--- src/rtl/aeolus_multicycle_sequencer.sv ---
// Multi-cycle control sequencer for the Aeolus datapath: FETCH/DECODE/EXEC[/WB] per instruction,
// with run/pause/single-step control. Every output is a flop, cleared asynchronously on reset.
module aeolus_multicycle_sequencer #(
  parameter int OPCODE_WIDTH = 4,
  parameter int COUNT_WIDTH  = 8
) (
  input  logic                          clk,
  input  logic                          reset,
  input  logic                          run,
  input  logic                          step_mode,
  input  logic                          step,
  input  logic [OPCODE_WIDTH-1:0]       opcode,
  input  logic                          sf,
  output logic [OPCODE_WIDTH-1:0]       ir,
  output logic                          ir_load,
  output logic [(2**OPCODE_WIDTH)-1:0]  ctrl,
  output logic                          add_force,
  output logic                          acc_en,
  output logic                          pc_en,
  output logic                          busy,
  output logic [COUNT_WIDTH-1:0]        retired
);

  localparam int CtrlWidth = 2**OPCODE_WIDTH;
  localparam logic [OPCODE_WIDTH-1:0] OpClr  = OPCODE_WIDTH'(7);
  localparam logic [OPCODE_WIDTH-1:0] OpSnza = OPCODE_WIDTH'(8);
  localparam logic [OPCODE_WIDTH-1:0] OpSnzs = OPCODE_WIDTH'(9);

  typedef enum logic [2:0] {IDLE, FETCH, DECODE, EXEC, WB, PAUSE} state_e;

  state_e                  state_q, state_d;
  logic [OPCODE_WIDTH-1:0] ir_q, ir_d;
  logic                    sf_q, sf_d;
  logic                    step_q;
  logic [COUNT_WIDTH-1:0]  retired_q;
  logic [CtrlWidth-1:0]    ctrl_q, ctrl_d;
  logic                    ir_load_q, add_force_q, add_force_d;
  logic                    acc_en_q, acc_en_d, pc_en_q, pc_en_d, busy_q;
  logic                    cur_cond, cur_short, retire;
  logic                    nxt_cond, nxt_skip, nxt_short;

  // "short" instructions retire in EXEC: class S, or a conditional whose flag was clear.
  always_comb begin
    cur_cond  = (ir_q == OpSnza) || (ir_q == OpSnzs);
    cur_short = (ir_q < OpSnza) || (cur_cond && !sf_q);
    retire    = ((state_q == EXEC) && cur_short) || (state_q == WB);
  end

  always_comb begin
    state_d = state_q;
    unique case (state_q)
      IDLE:     if (run) state_d = FETCH;
      FETCH:    state_d = DECODE;
      DECODE:   state_d = EXEC;
      EXEC, WB: begin
        if (!retire)        state_d = WB;
        else if (!run)      state_d = IDLE;
        else if (step_mode) state_d = PAUSE;
        else                state_d = FETCH;
      end
      PAUSE: begin
        if (!run)                state_d = IDLE;
        else if (step && !step_q) state_d = FETCH;
      end
      default:  state_d = IDLE;
    endcase
  end

  assign ir_d = (state_q == FETCH)  ? opcode : ir_q;
  assign sf_d = (state_q == DECODE) ? sf     : sf_q;

  // Strobes are decoded from the upcoming state so they appear registered in that state.
  always_comb begin
    nxt_cond    = (ir_d == OpSnza) || (ir_d == OpSnzs);
    nxt_skip    = nxt_cond && !sf_d;
    nxt_short   = (ir_d < OpSnza) || nxt_skip;
    ctrl_d      = '0;
    add_force_d = 1'b0;
    acc_en_d    = 1'b0;
    pc_en_d     = 1'b0;
    if (state_d == EXEC) begin
      if (!nxt_skip)       ctrl_d      = CtrlWidth'(1) << ir_d;
      if (!nxt_short)      add_force_d = nxt_cond;
      if (nxt_short)       pc_en_d     = 1'b1;
      if (ir_d == OpClr)   acc_en_d    = 1'b1;
    end else if (state_d == WB) begin
      ctrl_d      = CtrlWidth'(1) << ir_d;
      add_force_d = nxt_cond;
      acc_en_d    = 1'b1;
      pc_en_d     = 1'b1;
    end
  end

  always_ff @(posedge clk or negedge reset) begin
    if (!reset) begin
      state_q     <= IDLE;
      ir_q        <= '0;
      sf_q        <= 1'b0;
      step_q      <= 1'b0;
      retired_q   <= '0;
      ir_load_q   <= 1'b0;
      ctrl_q      <= '0;
      add_force_q <= 1'b0;
      acc_en_q    <= 1'b0;
      pc_en_q     <= 1'b0;
      busy_q      <= 1'b0;
    end else begin
      state_q     <= state_d;
      ir_q        <= ir_d;
      sf_q        <= sf_d;
      step_q      <= step;
      if (retire) retired_q <= retired_q + COUNT_WIDTH'(1);
      ir_load_q   <= (state_d == FETCH);
      ctrl_q      <= ctrl_d;
      add_force_q <= add_force_d;
      acc_en_q    <= acc_en_d;
      pc_en_q     <= pc_en_d;
      busy_q      <= (state_d != IDLE) && (state_d != PAUSE);
    end
  end

  assign ir        = ir_q;
  assign ir_load   = ir_load_q;
  assign ctrl      = ctrl_q;
  assign add_force = add_force_q;
  assign acc_en    = acc_en_q;
  assign pc_en     = pc_en_q;
  assign busy      = busy_q;
  assign retired   = retired_q;

endmodule

--- config.mk ---
export PLATFORM = ihp-sg13g2
export DESIGN_NAME = aeolus_multicycle_sequencer
export DESIGN_NICKNAME = d
export VERILOG_FILES = /design/src/rtl/aeolus_multicycle_sequencer.sv
export SDC_FILE = /design/constraint.sdc
export NUM_CORES = 1
export LEC_CHECK = 0
export BUFFER_PORTS_ARGS = -buffer_cell sg13g2_buf_2
export CORE_MARGIN = 18
export CORE_UTILIZATION = 53
export CTS_CLUSTER_SIZE = 8
export DETAILED_ROUTE_END_ITERATION = 7
export GPL_TIMING_DRIVEN = 0
export PLACE_DENSITY = 0.81
export SYNTH_ARGS = -nofsm -noshare
export SYNTH_HDL_FRONTEND = slang
export SYNTH_SLANG_ARGS = --single-unit
--- constraint.sdc ---
create_clock -name clk -period 1.19 [get_ports clk]
set_input_delay 0.1785 -clock clk [delete_from_list [all_inputs] [get_ports clk]]
set_output_delay 0.1785 -clock clk [all_outputs]
set_load 0.1 [all_outputs]
==> results of run 1 <==
## worst min path at each step
stage / start / endpoint / cells past startpoint
floorplan: step / step_q$_DFF_PN0_ / 0
global placement: retired[7]$_DFFE_PN0P_ / retired[7]$_DFFE_PN0P_ / 1
detailed placement: step / step_q$_DFF_PN0_ / 1
CTS: step / step_q$_DFF_PN0_ / 1
global route: step / step_q$_DFF_PN0_ / 1
finish: step / step_q$_DFF_PN0_ / 1
## sequential cells by signal, indices dropped and copies added (netlist names)
name	flops
acc_en	1
add_force	1
busy	1
ctrl	16
ir	4
ir_load	1
pc_en	1
retired	8
sf_q	1
state_q	3
step_q	1
## repair_timing
item	in CTS	in global routing
setup endpoints to repair	0	9
resized for setup	0	1
setup buffers	0	1
## metal layers
layer	up-vias	track usage (%)	share of wire [%]
Metal5	-	0	0
Metal4	0	0	3.2
Metal3	36	9.662	42
Metal2	592	17.83	54
Metal1	692	-	-
## power by group through the flow
stage	clock (mW)	sequential, mW	combinational (mW)
3_5_place_dp	0	2.41	2.02
3_3_place_gp	0	2.39	1.95
5_1_grt	0.701	2.43	2.16
2_1_floorplan	0	3.24	0.724
6_report	0.631	2.39	2.03
4_1_cts	0.646	2.39	2.03
## through the flow
stage                     cell area (um^2)  setup WS [ps]
after floorplan                       3026          47.40
after global placement                3407          193.3
after detailed placement              3473          69.17
after CTS                             3651          48.12
after global routing                  3660          8.772
final                                 3660          90.56
## area by class of cell
class	count	area share, %
repair buffers	52	12.44
multi-input cells	111	30.34
inverters	6	0.8924
flip-flops and latches	38	50.97
clock buffers	14	4.561
clock inverters	2	0.2975
plain buffers	2	0.4958
## worst max-delay path, stage by stage (launching register included)
cell	delay (ps)
sg13g2_dfrbpq_2	220
sg13g2_or3_1	220
sg13g2_a21oi_2	100
sg13g2_buf_1	190
sg13g2_o21ai_1	130
sg13g2_xnor2_1	120
## cells in the final DEF, fill, tap and decap left out, types with 7 or more instances in the layout
cell type / n
sg13g2_dfrbpq_1: 36
sg13g2_xnor2_1: 7
sg13g2_nand2_1: 8
sg13g2_nand2b_1: 10
sg13g2_buf_1: 14
sg13g2_o21ai_1: 12
sg13g2_nor2_1: 29
sg13g2_inv_1: 8
sg13g2_nor3_1: 7
sg13g2_buf_2: 45
sg13g2_buf_4: 9
## cell families (layout without fill, tap and decap cells)
logic type / Yosys count / in the layout / share of synthesized area, %
compound gates: 23 / 23 / 7.922
simple gates: 75 / 75 / 21.79
mux: 6 / 6 / 3.662
flops: 38 / 38 / 61.59
xor+xnor: 7 / 7 / 3.361
buf+inv: 8 / 76 / 1.681
==> out/metrics.cfg, run 1 <==
[logic_synthesis]
synthDistinctLibCells=29
synth.top_cells.by_count=38 x sg13g2_dfrbpq_1, 29 x sg13g2_nor2_1, 12 x sg13g2_o21ai_1
dominantRegCellSynth=sg13g2_dfrbpq_1
yosysTopAreaCell=sg13g2_dfrbpq_1
syn_area_mm2=0.003023
yosys.cell_count.top_type=sg13g2_dfrbpq_1
seq_area_frac_synth_pct=61.59
synthCells=157
synth.top_cells.by_area=sg13g2_dfrbpq_1 62%, sg13g2_nor2_1 7.0%, sg13g2_o21ai_1 3.6%
share_of_the_synthesized_area_in_the_top_cell_type_pct=61.59
synth.net_count=167
avg_inst_size_synth_um2=19.25
ys_seq_elements=38
yosys_warnings=1

[run_status]
outcome=completed

[final_layout]
area_growth_syn_to_layout_pct=21.07
layout.cells.non_filler=225
fillCellCount=259
final_layout_size_suffix_gt1_share_pct=27.11
layout.area.seq_mm2=0.001865
fin_util_pct=68.05
nNetsFinal=230
total_area_of_multi_input_combinational_cells_mm2=0.001110
antennaDiodeCount=0

[power]
net_switching_power_mw=1.959
max-vdd-ir-drop_v=0.01401
pwr-share-clk_pct=12.5
total_power_divided_by_cell_area_mw_per_mm2=1380
finalPower_mw=5.051
total_leakage_power_nw=128.1
switching_portion_of_total_power_pct=38.78
relative_contribution_of_sequential_cells_to_total_power_pct=47.4
comb_power_share_pct=40.1
internal_power_mw=3.092

[global_route]
maximum_number_of_pins_on_one_net_before_global_route_repair=9
grt_first_pass_wirelength_um=8892
global_route.usage.total_pct=6.609
gr_overflow_total=0
antenna_found_initial=0
vias_in_the_first_global_route=1357

[routing]
num_vias=1320
drt-pass1-iter-count=4
first_iter_violations=144
wl_per_cell_um=24.67
viasPerCell=5.867
routed_length_on_metal2_um=3015
routed-wl-metal4_um=179
final_antenna_net_count=0
routed-wl-metal3_um=2354
route.detailed.drc=0
wirelength_um=5550

[job]
max_cap_viol_count=0

[die]
core-area_mm2=0.005378
io_pins=43
rows=19
tapcell.inserted=0
die_footprint_mm2=0.01244
fp.dieW_um=111.5
chipHeight_um=111.5
floorplan.initialDensity_pct=56.21

[critical_path]
startpoint=ir[2]$_DFF_PN0_
nature_of_the_critical_path_endpoint=register
worst-setup-path-type=register to register
critPathMaxFanout=8
critical_path_arrival_ps=1200
cp_data_required_time_ps=1290
critPathLaunchType=register
worstSetupEndpoint=retired[2]$_DFFE_PN0P_
reg2reg_setup_slack_ps=90
rr_worst_depth=5
r2r-start=ir[2]$_DFF_PN0_
reg2reg_to=retired[2]$_DFFE_PN0P_

[sta]
max_freq_ghz=0.9096
grt_setup_unrepaired=no
finalHoldViolCount=0
number_of_max_fanout_violations_in_the_final_report=0
holdWs_ps=46.15
timing.slew.headroom_pct=88.50
period_share_pct=92.39
period_needed_ps=1099
slew_violations=0
setup_tns_ps=0
tightest_slew_ps=288.3
skew_ps=7.866
setup_violations_final=0

[clocking]
cts.htree.levels=3
max-clock-path-buffers=2
cts_tree=built
cts-buffers-inserted=9
tritoncts_num_sinks=38
clk_transition_reported_paths_ps=50
clk-insertion-delay-late_ps=220
clockRootBuffer=sg13g2_buf_4
post_cts_hold_buffer_count=0

[placement]
dp_hpwl_um=4389
port_buffers=42
gp_routability_congestion=0.4860
placed_cells_incl_taps=208

[hold_path]
hp-class=primary input to register

Note: power is estimated with default switching activity, not from simulation.
==> inputs of run 2 (changes only) <==
==> constraint.sdc (replaced) <==
create_clock -name clk -period 1.23 [get_ports clk]
set_input_delay 0.1845 -clock clk [delete_from_list [all_inputs] [get_ports clk]]
set_output_delay 0.1845 -clock clk [all_outputs]
set_load 0.1 [all_outputs]
==> out/metrics.cfg, run 2 (synthesis gave the netlist of run 1 again) <==
[run_status]
outcome=completed  ; unchanged

[placement]
dpl_worst_slack_ps=109.2  ; was 69.17 ps
gp_routability_congestion=0.4860  ; unchanged
dp_hpwl_um=4389  ; unchanged
port_buffers=42  ; unchanged

[critical_path]
worst-setup-path-type=register to register  ; unchanged
nature_of_the_critical_path_endpoint=register  ; unchanged
worstSetupEndpoint=busy$_DFF_PN0_  ; was retired[2]$_DFFE_PN0P_
rr_worst_depth=6  ; was 5
critPathMaxFanout=8  ; unchanged
r2r-start=state_q[0]$_DFF_PN0_  ; was ir[2]$_DFF_PN0_
startpoint=state_q[0]$_DFF_PN0_  ; was ir[2]$_DFF_PN0_
reg2reg_to=busy$_DFF_PN0_  ; was retired[2]$_DFFE_PN0P_
timing.critical_path.cells=buf_2 -> buf_1 -> nor2_1 -> a21oi_1 -> a221oi_1 -> or4_1  ; was or3_1 -> a21oi_2 -> buf_1 -> o21ai_1 -> xnor2_1
critical_path.max_stage_delay_ps=230  ; was 220 ps
cp_data_required_time_ps=1330  ; was 1290 ps
critical_path_arrival_ps=1250  ; was 1200 ps
critPathLaunchType=register  ; unchanged
reg2reg_setup_slack_ps=80  ; was 90 ps
crit_slowest_cell=sg13g2_dfrbpq_1  ; was sg13g2_dfrbpq_2

[power]
net_switching_power_mw=1.898  ; was 1.959 mW
relative_contribution_of_sequential_cells_to_total_power_pct=47.4  ; about the same
pwr-share-clk_pct=12.5  ; about the same
finalPower_mw=4.886  ; was 5.051 mW
internal_power_mw=2.988  ; was 3.092 mW
max-vdd-ir-drop_v=0.01372  ; was 0.01401 V
switching_portion_of_total_power_pct=38.84  ; was 38.78%
comb_power_share_pct=40.1  ; about the same
total_leakage_power_nw=128.0  ; was 128.1 nW
total_power_divided_by_cell_area_mw_per_mm2=1336  ; was 1380 mW/mm^2

[clocking]
clk-insertion-delay-late_ps=220  ; about the same
clockRootBuffer=sg13g2_buf_4  ; unchanged
cts.htree.levels=3  ; unchanged
max-clock-path-buffers=2  ; unchanged
cts_repair_resize_count=0  ; unchanged
cts-buffers-inserted=9  ; unchanged
tritoncts_num_sinks=38  ; unchanged
cts_tree=built  ; unchanged
clk_transition_reported_paths_ps=50  ; about the same

[routing]
routed-wl-metal4_um=115  ; was 179 um
viasPerCell=5.849  ; was 5.867
first_iter_violations=124  ; was 144
routed_length_on_metal2_um=3081  ; was 3015 um
route.detailed.drc=0  ; unchanged
wl_per_cell_um=24.65  ; was 24.67 um
final_antenna_net_count=0  ; unchanged
num_vias=1316  ; was 1,320
drt-pass1-iter-count=4  ; unchanged
routed-wl-metal3_um=2350  ; was 2354 um
wirelength_um=5547  ; was 5550 um

[sta]
fin_ws_ps=80.57  ; was 90.56 ps
skew_ps=7.743  ; was 7.866 ps
timing.slew.headroom_pct=88.57  ; was 88.50%
period_needed_ps=1149  ; was 1099 ps
setup_violations_final=0  ; unchanged
grt_setup_unrepaired=no  ; unchanged
max_freq_ghz=0.8700  ; was 0.9096 GHz
finalHoldViolCount=0  ; unchanged
tightest_slew_ps=286.7  ; was 288.3 ps
period_share_pct=93.45  ; was 92.39%
slew_violations=0  ; unchanged
number_of_max_fanout_violations_in_the_final_report=0  ; unchanged
setup_tns_ps=0  ; unchanged

[global_route]
antenna_found_initial=0  ; unchanged
grt_first_pass_wirelength_um=8892  ; unchanged
vias_in_the_first_global_route=1357  ; unchanged
gr_overflow_total=0  ; unchanged
global_route.usage.total_pct=6.609  ; unchanged
maximum_number_of_pins_on_one_net_before_global_route_repair=9  ; unchanged

[final_layout]
largest_reg_flops=16  ; unchanged
nNetsFinal=230  ; unchanged
fin_util_pct=68.02  ; was 68.05%
layout_commonest_cell=sg13g2_buf_2  ; unchanged
fillCellCount=260  ; was 259
antennaDiodeCount=0  ; unchanged
area_growth_syn_to_layout_pct=21.01  ; was 21.07%
final_cell_mix=44 x sg13g2_buf_2, 36 x sg13g2_dfrbpq_1, 29 x sg13g2_nor2_1  ; was 45 x sg13g2_buf_2, 36 x sg13g2_dfrbpq_1, 29 x sg13g2_nor2_1
final_layout_size_suffix_gt1_share_pct=26.67  ; was 27.11%

[die]
die_footprint_mm2=0.01244  ; unchanged
chipHeight_um=111.5  ; unchanged
floorplan.initialDensity_pct=56.21  ; unchanged
core-area_mm2=0.005378  ; unchanged
rows=19  ; unchanged
tapcell.inserted=0  ; unchanged
io_pins=43  ; unchanged
fp.dieW_um=111.5  ; unchanged

[hold_path]
hold_path_depth=1  ; unchanged
hp-class=primary input to register  ; unchanged

[job]
max_cap_viol_count=0  ; unchanged

## run 2: how the worst min path moves through the flow
stage                                   to                   start
floorplan                 step_q$_DFF_PN0_                    step
global placement    retired[7]$_DFFE_PN0P_  retired[7]$_DFFE_PN0P_
detailed placement  retired[7]$_DFFE_PN0P_  retired[7]$_DFFE_PN0P_
CTS                       step_q$_DFF_PN0_                    step
global route              step_q$_DFF_PN0_                    step
finish                    step_q$_DFF_PN0_                    step
## run 2: layout make-up
class / instances / area [um^2] / share of cell area [%]
flip-flops and latches: 38 / 1865 / 50.99
multi-input cells: 111 / 1110 / 30.36
repair buffers: 52 / 453.6 / 12.40
clock buffers: 14 / 166.9 / 4.563
inverters: 6 / 32.66 / 0.8929
plain buffers: 2 / 18.14 / 0.4960
clock inverters: 2 / 10.89 / 0.2976
## run 2: through the flow
step / hold slack, ps / cell area, um^2 / instances
2_1_floorplan: 216.7 / 3026 / 157
3_3_place_gp: 269.5 / 3407 / 199
3_5_place_dp: 280.4 / 3473 / 208
4_1_cts: 43.66 / 3651 / 224
5_1_grt: 25.92 / 3658 / 225
6_report: 52.31 / 3658 / 225
## run 2: timing repair
action	4_1_cts	5_1_grt
setup endpoints to repair	0	3
endpoints found under the hold margin	0	0
hold buffers	0	0
setup buffers	0	1
## run 2: power groups by stage
stage / clock [mW] / combinational (mW) / sequential (mW)
3_3_place_gp: 0 / 1.89 / 2.31
3_5_place_dp: 0 / 1.96 / 2.34
4_1_cts: 0.625 / 1.96 / 2.31
6_report: 0.610 / 1.96 / 2.32
5_1_grt: 0.678 / 2.08 / 2.35
2_1_floorplan: 0 / 0.701 / 3.13
## run 2: worst max-delay path, delay by kind of cell (launching register included)
family | cells | cell delay (ps)
and+or+nand+nor | 2 | 300
buffers and inverters | 2 | 280
AOI/OAI and AO/OA | 2 | 240
DFF | 1 | 230
## run 2: metal layers
layer | global-route usage (%) | vias to the layer above | share of wire, %
Metal2 | 17.83 | 597 | 56
Metal3 | 9.662 | 27 | 42
Metal5 | 0 | - | 0
Metal4 | 0 | 0 | 2.1
Metal1 | - | 692 | -
==> inputs of run 3 (changes only) <==
--- a/config.mk
+++ b/config.mk
@@ -7,11 +7,10 @@
 export LEC_CHECK = 0
 export BUFFER_PORTS_ARGS = -buffer_cell sg13g2_buf_2
 export CORE_MARGIN = 18
-export CORE_UTILIZATION = 53
+export CORE_UTILIZATION = 32
 export CTS_CLUSTER_SIZE = 8
 export DETAILED_ROUTE_END_ITERATION = 7
 export GPL_TIMING_DRIVEN = 0
-export PLACE_DENSITY = 0.81
 export SYNTH_ARGS = -nofsm -noshare
 export SYNTH_HDL_FRONTEND = slang
 export SYNTH_SLANG_ARGS = --single-unit
==> out/metrics.cfg, run 3 (synthesis gave the netlist of run 1 again) <==
[hold_path]
hp-class=primary input to register  ; unchanged
hold_path_depth=1  ; unchanged

[sta]
grt_setup_unrepaired=no  ; unchanged
tightest_slew_ps=275.5  ; was 286.7 ps
setup_tns_ps=0  ; unchanged
fin_ws_ps=107.2  ; was 80.57 ps
slew_violations=0  ; unchanged
number_of_max_fanout_violations_in_the_final_report=0  ; unchanged
max_freq_ghz=0.8907  ; was 0.8700 GHz
skew_ps=8.394  ; was 7.743 ps
period_needed_ps=1123  ; was 1149 ps
setup_violations_final=0  ; unchanged
finalHoldViolCount=0  ; unchanged
period_share_pct=91.28  ; was 93.45%
timing.slew.headroom_pct=89.01  ; was 88.57%

[run_status]
outcome=completed  ; unchanged

[clocking]
max-clock-path-buffers=2  ; unchanged
tritoncts_num_sinks=38  ; unchanged
clk-insertion-delay-late_ps=230  ; was 220 ps
cts.htree.levels=3  ; unchanged
cts-buffers-inserted=9  ; unchanged
clockRootBuffer=sg13g2_buf_4  ; unchanged
clk_transition_reported_paths_ps=50  ; about the same
cts_repair_resize_count=0  ; unchanged
cts_tree=built  ; unchanged

[critical_path]
critPathLaunchType=register  ; unchanged
nature_of_the_critical_path_endpoint=register  ; unchanged
critical_path_arrival_ps=1230  ; was 1250 ps
rr_worst_depth=6  ; unchanged
critPathMaxFanout=8  ; unchanged
worst-setup-path-type=register to register  ; unchanged
cp_data_required_time_ps=1340  ; was 1330 ps
reg2reg_setup_slack_ps=110  ; was 80 ps

[power]
net_switching_power_mw=1.862  ; was 1.898 mW
max-vdd-ir-drop_v=0.01240  ; was 0.01372 V
internal_power_mw=2.988  ; about the same
pwr-share-clk_pct=12.5  ; about the same
comb_power_share_pct=40.0  ; was 40.1%
relative_contribution_of_sequential_cells_to_total_power_pct=47.5  ; was 47.4%
total_power_divided_by_cell_area_mw_per_mm2=1326  ; was 1336 mW/mm^2
total_leakage_power_nw=355.5  ; was 128.0 nW
finalPower_mw=4.851  ; was 4.886 mW
switching_portion_of_total_power_pct=38.39  ; was 38.84%

[die]
rows=25  ; was 19
die_footprint_mm2=0.01774  ; was 0.01244 mm^2
tapcell.inserted=0  ; unchanged
fp.dieW_um=133.2  ; was 111.5 um
io_pins=43  ; unchanged
core-area_mm2=0.009117  ; was 0.005378 mm^2
chipHeight_um=133.2  ; was 111.5 um
floorplan.initialDensity_pct=33.15  ; was 56.21%

[placement]
dp_hpwl_um=4214  ; was 4389 um
dpl_worst_slack_ps=78.02  ; was 109.2 ps
gp_routability_congestion=0.4709  ; was 0.4860
port_buffers=42  ; unchanged

[global_route]
maximum_number_of_pins_on_one_net_before_global_route_repair=9  ; unchanged
gr_overflow_total=0  ; unchanged
global_route.usage.total_pct=4.500  ; was 6.609%
antenna_found_initial=0  ; unchanged
grt_first_pass_wirelength_um=8611  ; was 8892 um
vias_in_the_first_global_route=1332  ; was 1,357

[routing]
first_iter_violations=62  ; was 124
final_antenna_net_count=0  ; unchanged
viasPerCell=5.658  ; was 5.849
route.detailed.drc=0  ; unchanged
num_vias=1273  ; was 1,316
wirelength_um=5525  ; was 5547 um
wl_per_cell_um=24.56  ; was 24.65 um
drt-pass1-iter-count=4  ; unchanged

[final_layout]
final_layout_size_suffix_gt1_share_pct=26.67  ; unchanged
largest_reg_flops=16  ; unchanged
antennaDiodeCount=0  ; unchanged
nNetsFinal=230  ; unchanged
layout_commonest_cell=sg13g2_buf_2  ; unchanged
final_cell_mix=44 x sg13g2_buf_2, 36 x sg13g2_dfrbpq_1, 29 x sg13g2_nor2_1  ; unchanged
area_growth_syn_to_layout_pct=21.01  ; unchanged
fillCellCount=579  ; was 260

[job]
max_cap_viol_count=0  ; unchanged

==> run 3: cell counts in the layout (fill, tap and decap cells not counted) <==
No cell type changed its count.
==> run 3: worst max-delay path, cell delays in order (launching register included) <==
cell and delay (ps):
sg13g2_dfrbpq_1 210, sg13g2_buf_2 100, sg13g2_buf_1 170, sg13g2_nor2_1 70, sg13g2_a21oi_1 130, sg13g2_a221oi_1 110
sg13g2_or4_1 220
==> run 3: final timing paths <==
kind                                   startpoint                      to
setup / recovery             state_q[0]$_DFF_PN0_          busy$_DFF_PN0_
min in group asynchronous                   reset  retired[6]$_DFFE_PN0P_
setup reg to reg             state_q[0]$_DFF_PN0_          busy$_DFF_PN0_
max in group asynchronous                   reset      ctrl[15]$_DFF_PN0_
hold reg to reg            retired[7]$_DFFE_PN0P_  retired[7]$_DFFE_PN0P_
hold / removal                               step        step_q$_DFF_PN0_
==> run 3: through the flow <==
step / utilization [%] / area (um^2) / hold WS [ps] / cells
after floorplan: - / 3026 / 216.7 / 157
after global placement: 37.37 / 3407 / 275.9 / 199
after detailed placement: 38.09 / 3473 / 276.2 / 208
after CTS: 40.04 / 3651 / 37.05 / 224
after global routing: 40.12 / 3658 / 21.44 / 225
final: 40.12 / 3658 / 47.18 / 225
==> run 3: final cells by class <==
class | count | area, um^2 | share of cell area (%)
Sequential cell | 38 | 1865 | 50.99
Buffer | 2 | 18.14 | 0.4960
Clock buffer | 14 | 166.9 | 4.563
Timing Repair Buffer | 52 | 453.6 | 12.40
Inverter | 6 | 32.66 | 0.8929
Multi-Input combinational cell | 111 | 1110 | 30.36
Clock inverter | 2 | 10.89 | 0.2976
==> run 3: power groups by stage <==
stage	clock, mW	combinational, mW	sequential [mW]
3_3_place_gp	0	1.91	2.32
6_report	0.608	1.94	2.30
4_1_cts	0.631	1.95	2.30
2_1_floorplan	0	0.701	3.13
3_5_place_dp	0	1.95	2.32
5_1_grt	0.679	2.06	2.33
==> run 3: timing repair <==
action / CTS / global route
setup buffers: 0 / 1
hold buffers: 0 / 0
endpoints found under the setup margin: 0 / 1
==> run 3: routing by layer <==
layer / share of wire [%] / vias up / wire length, um / global-route usage (%)
Metal5: 0 / - / 0 / 0
Metal4: 0.51 / 0 / 28 / 0
Metal3: 48 / 8 / 2628 / 7.604
Metal2: 52 / 571 / 2868 / 10.76
Metal1: - / 694 / - / -
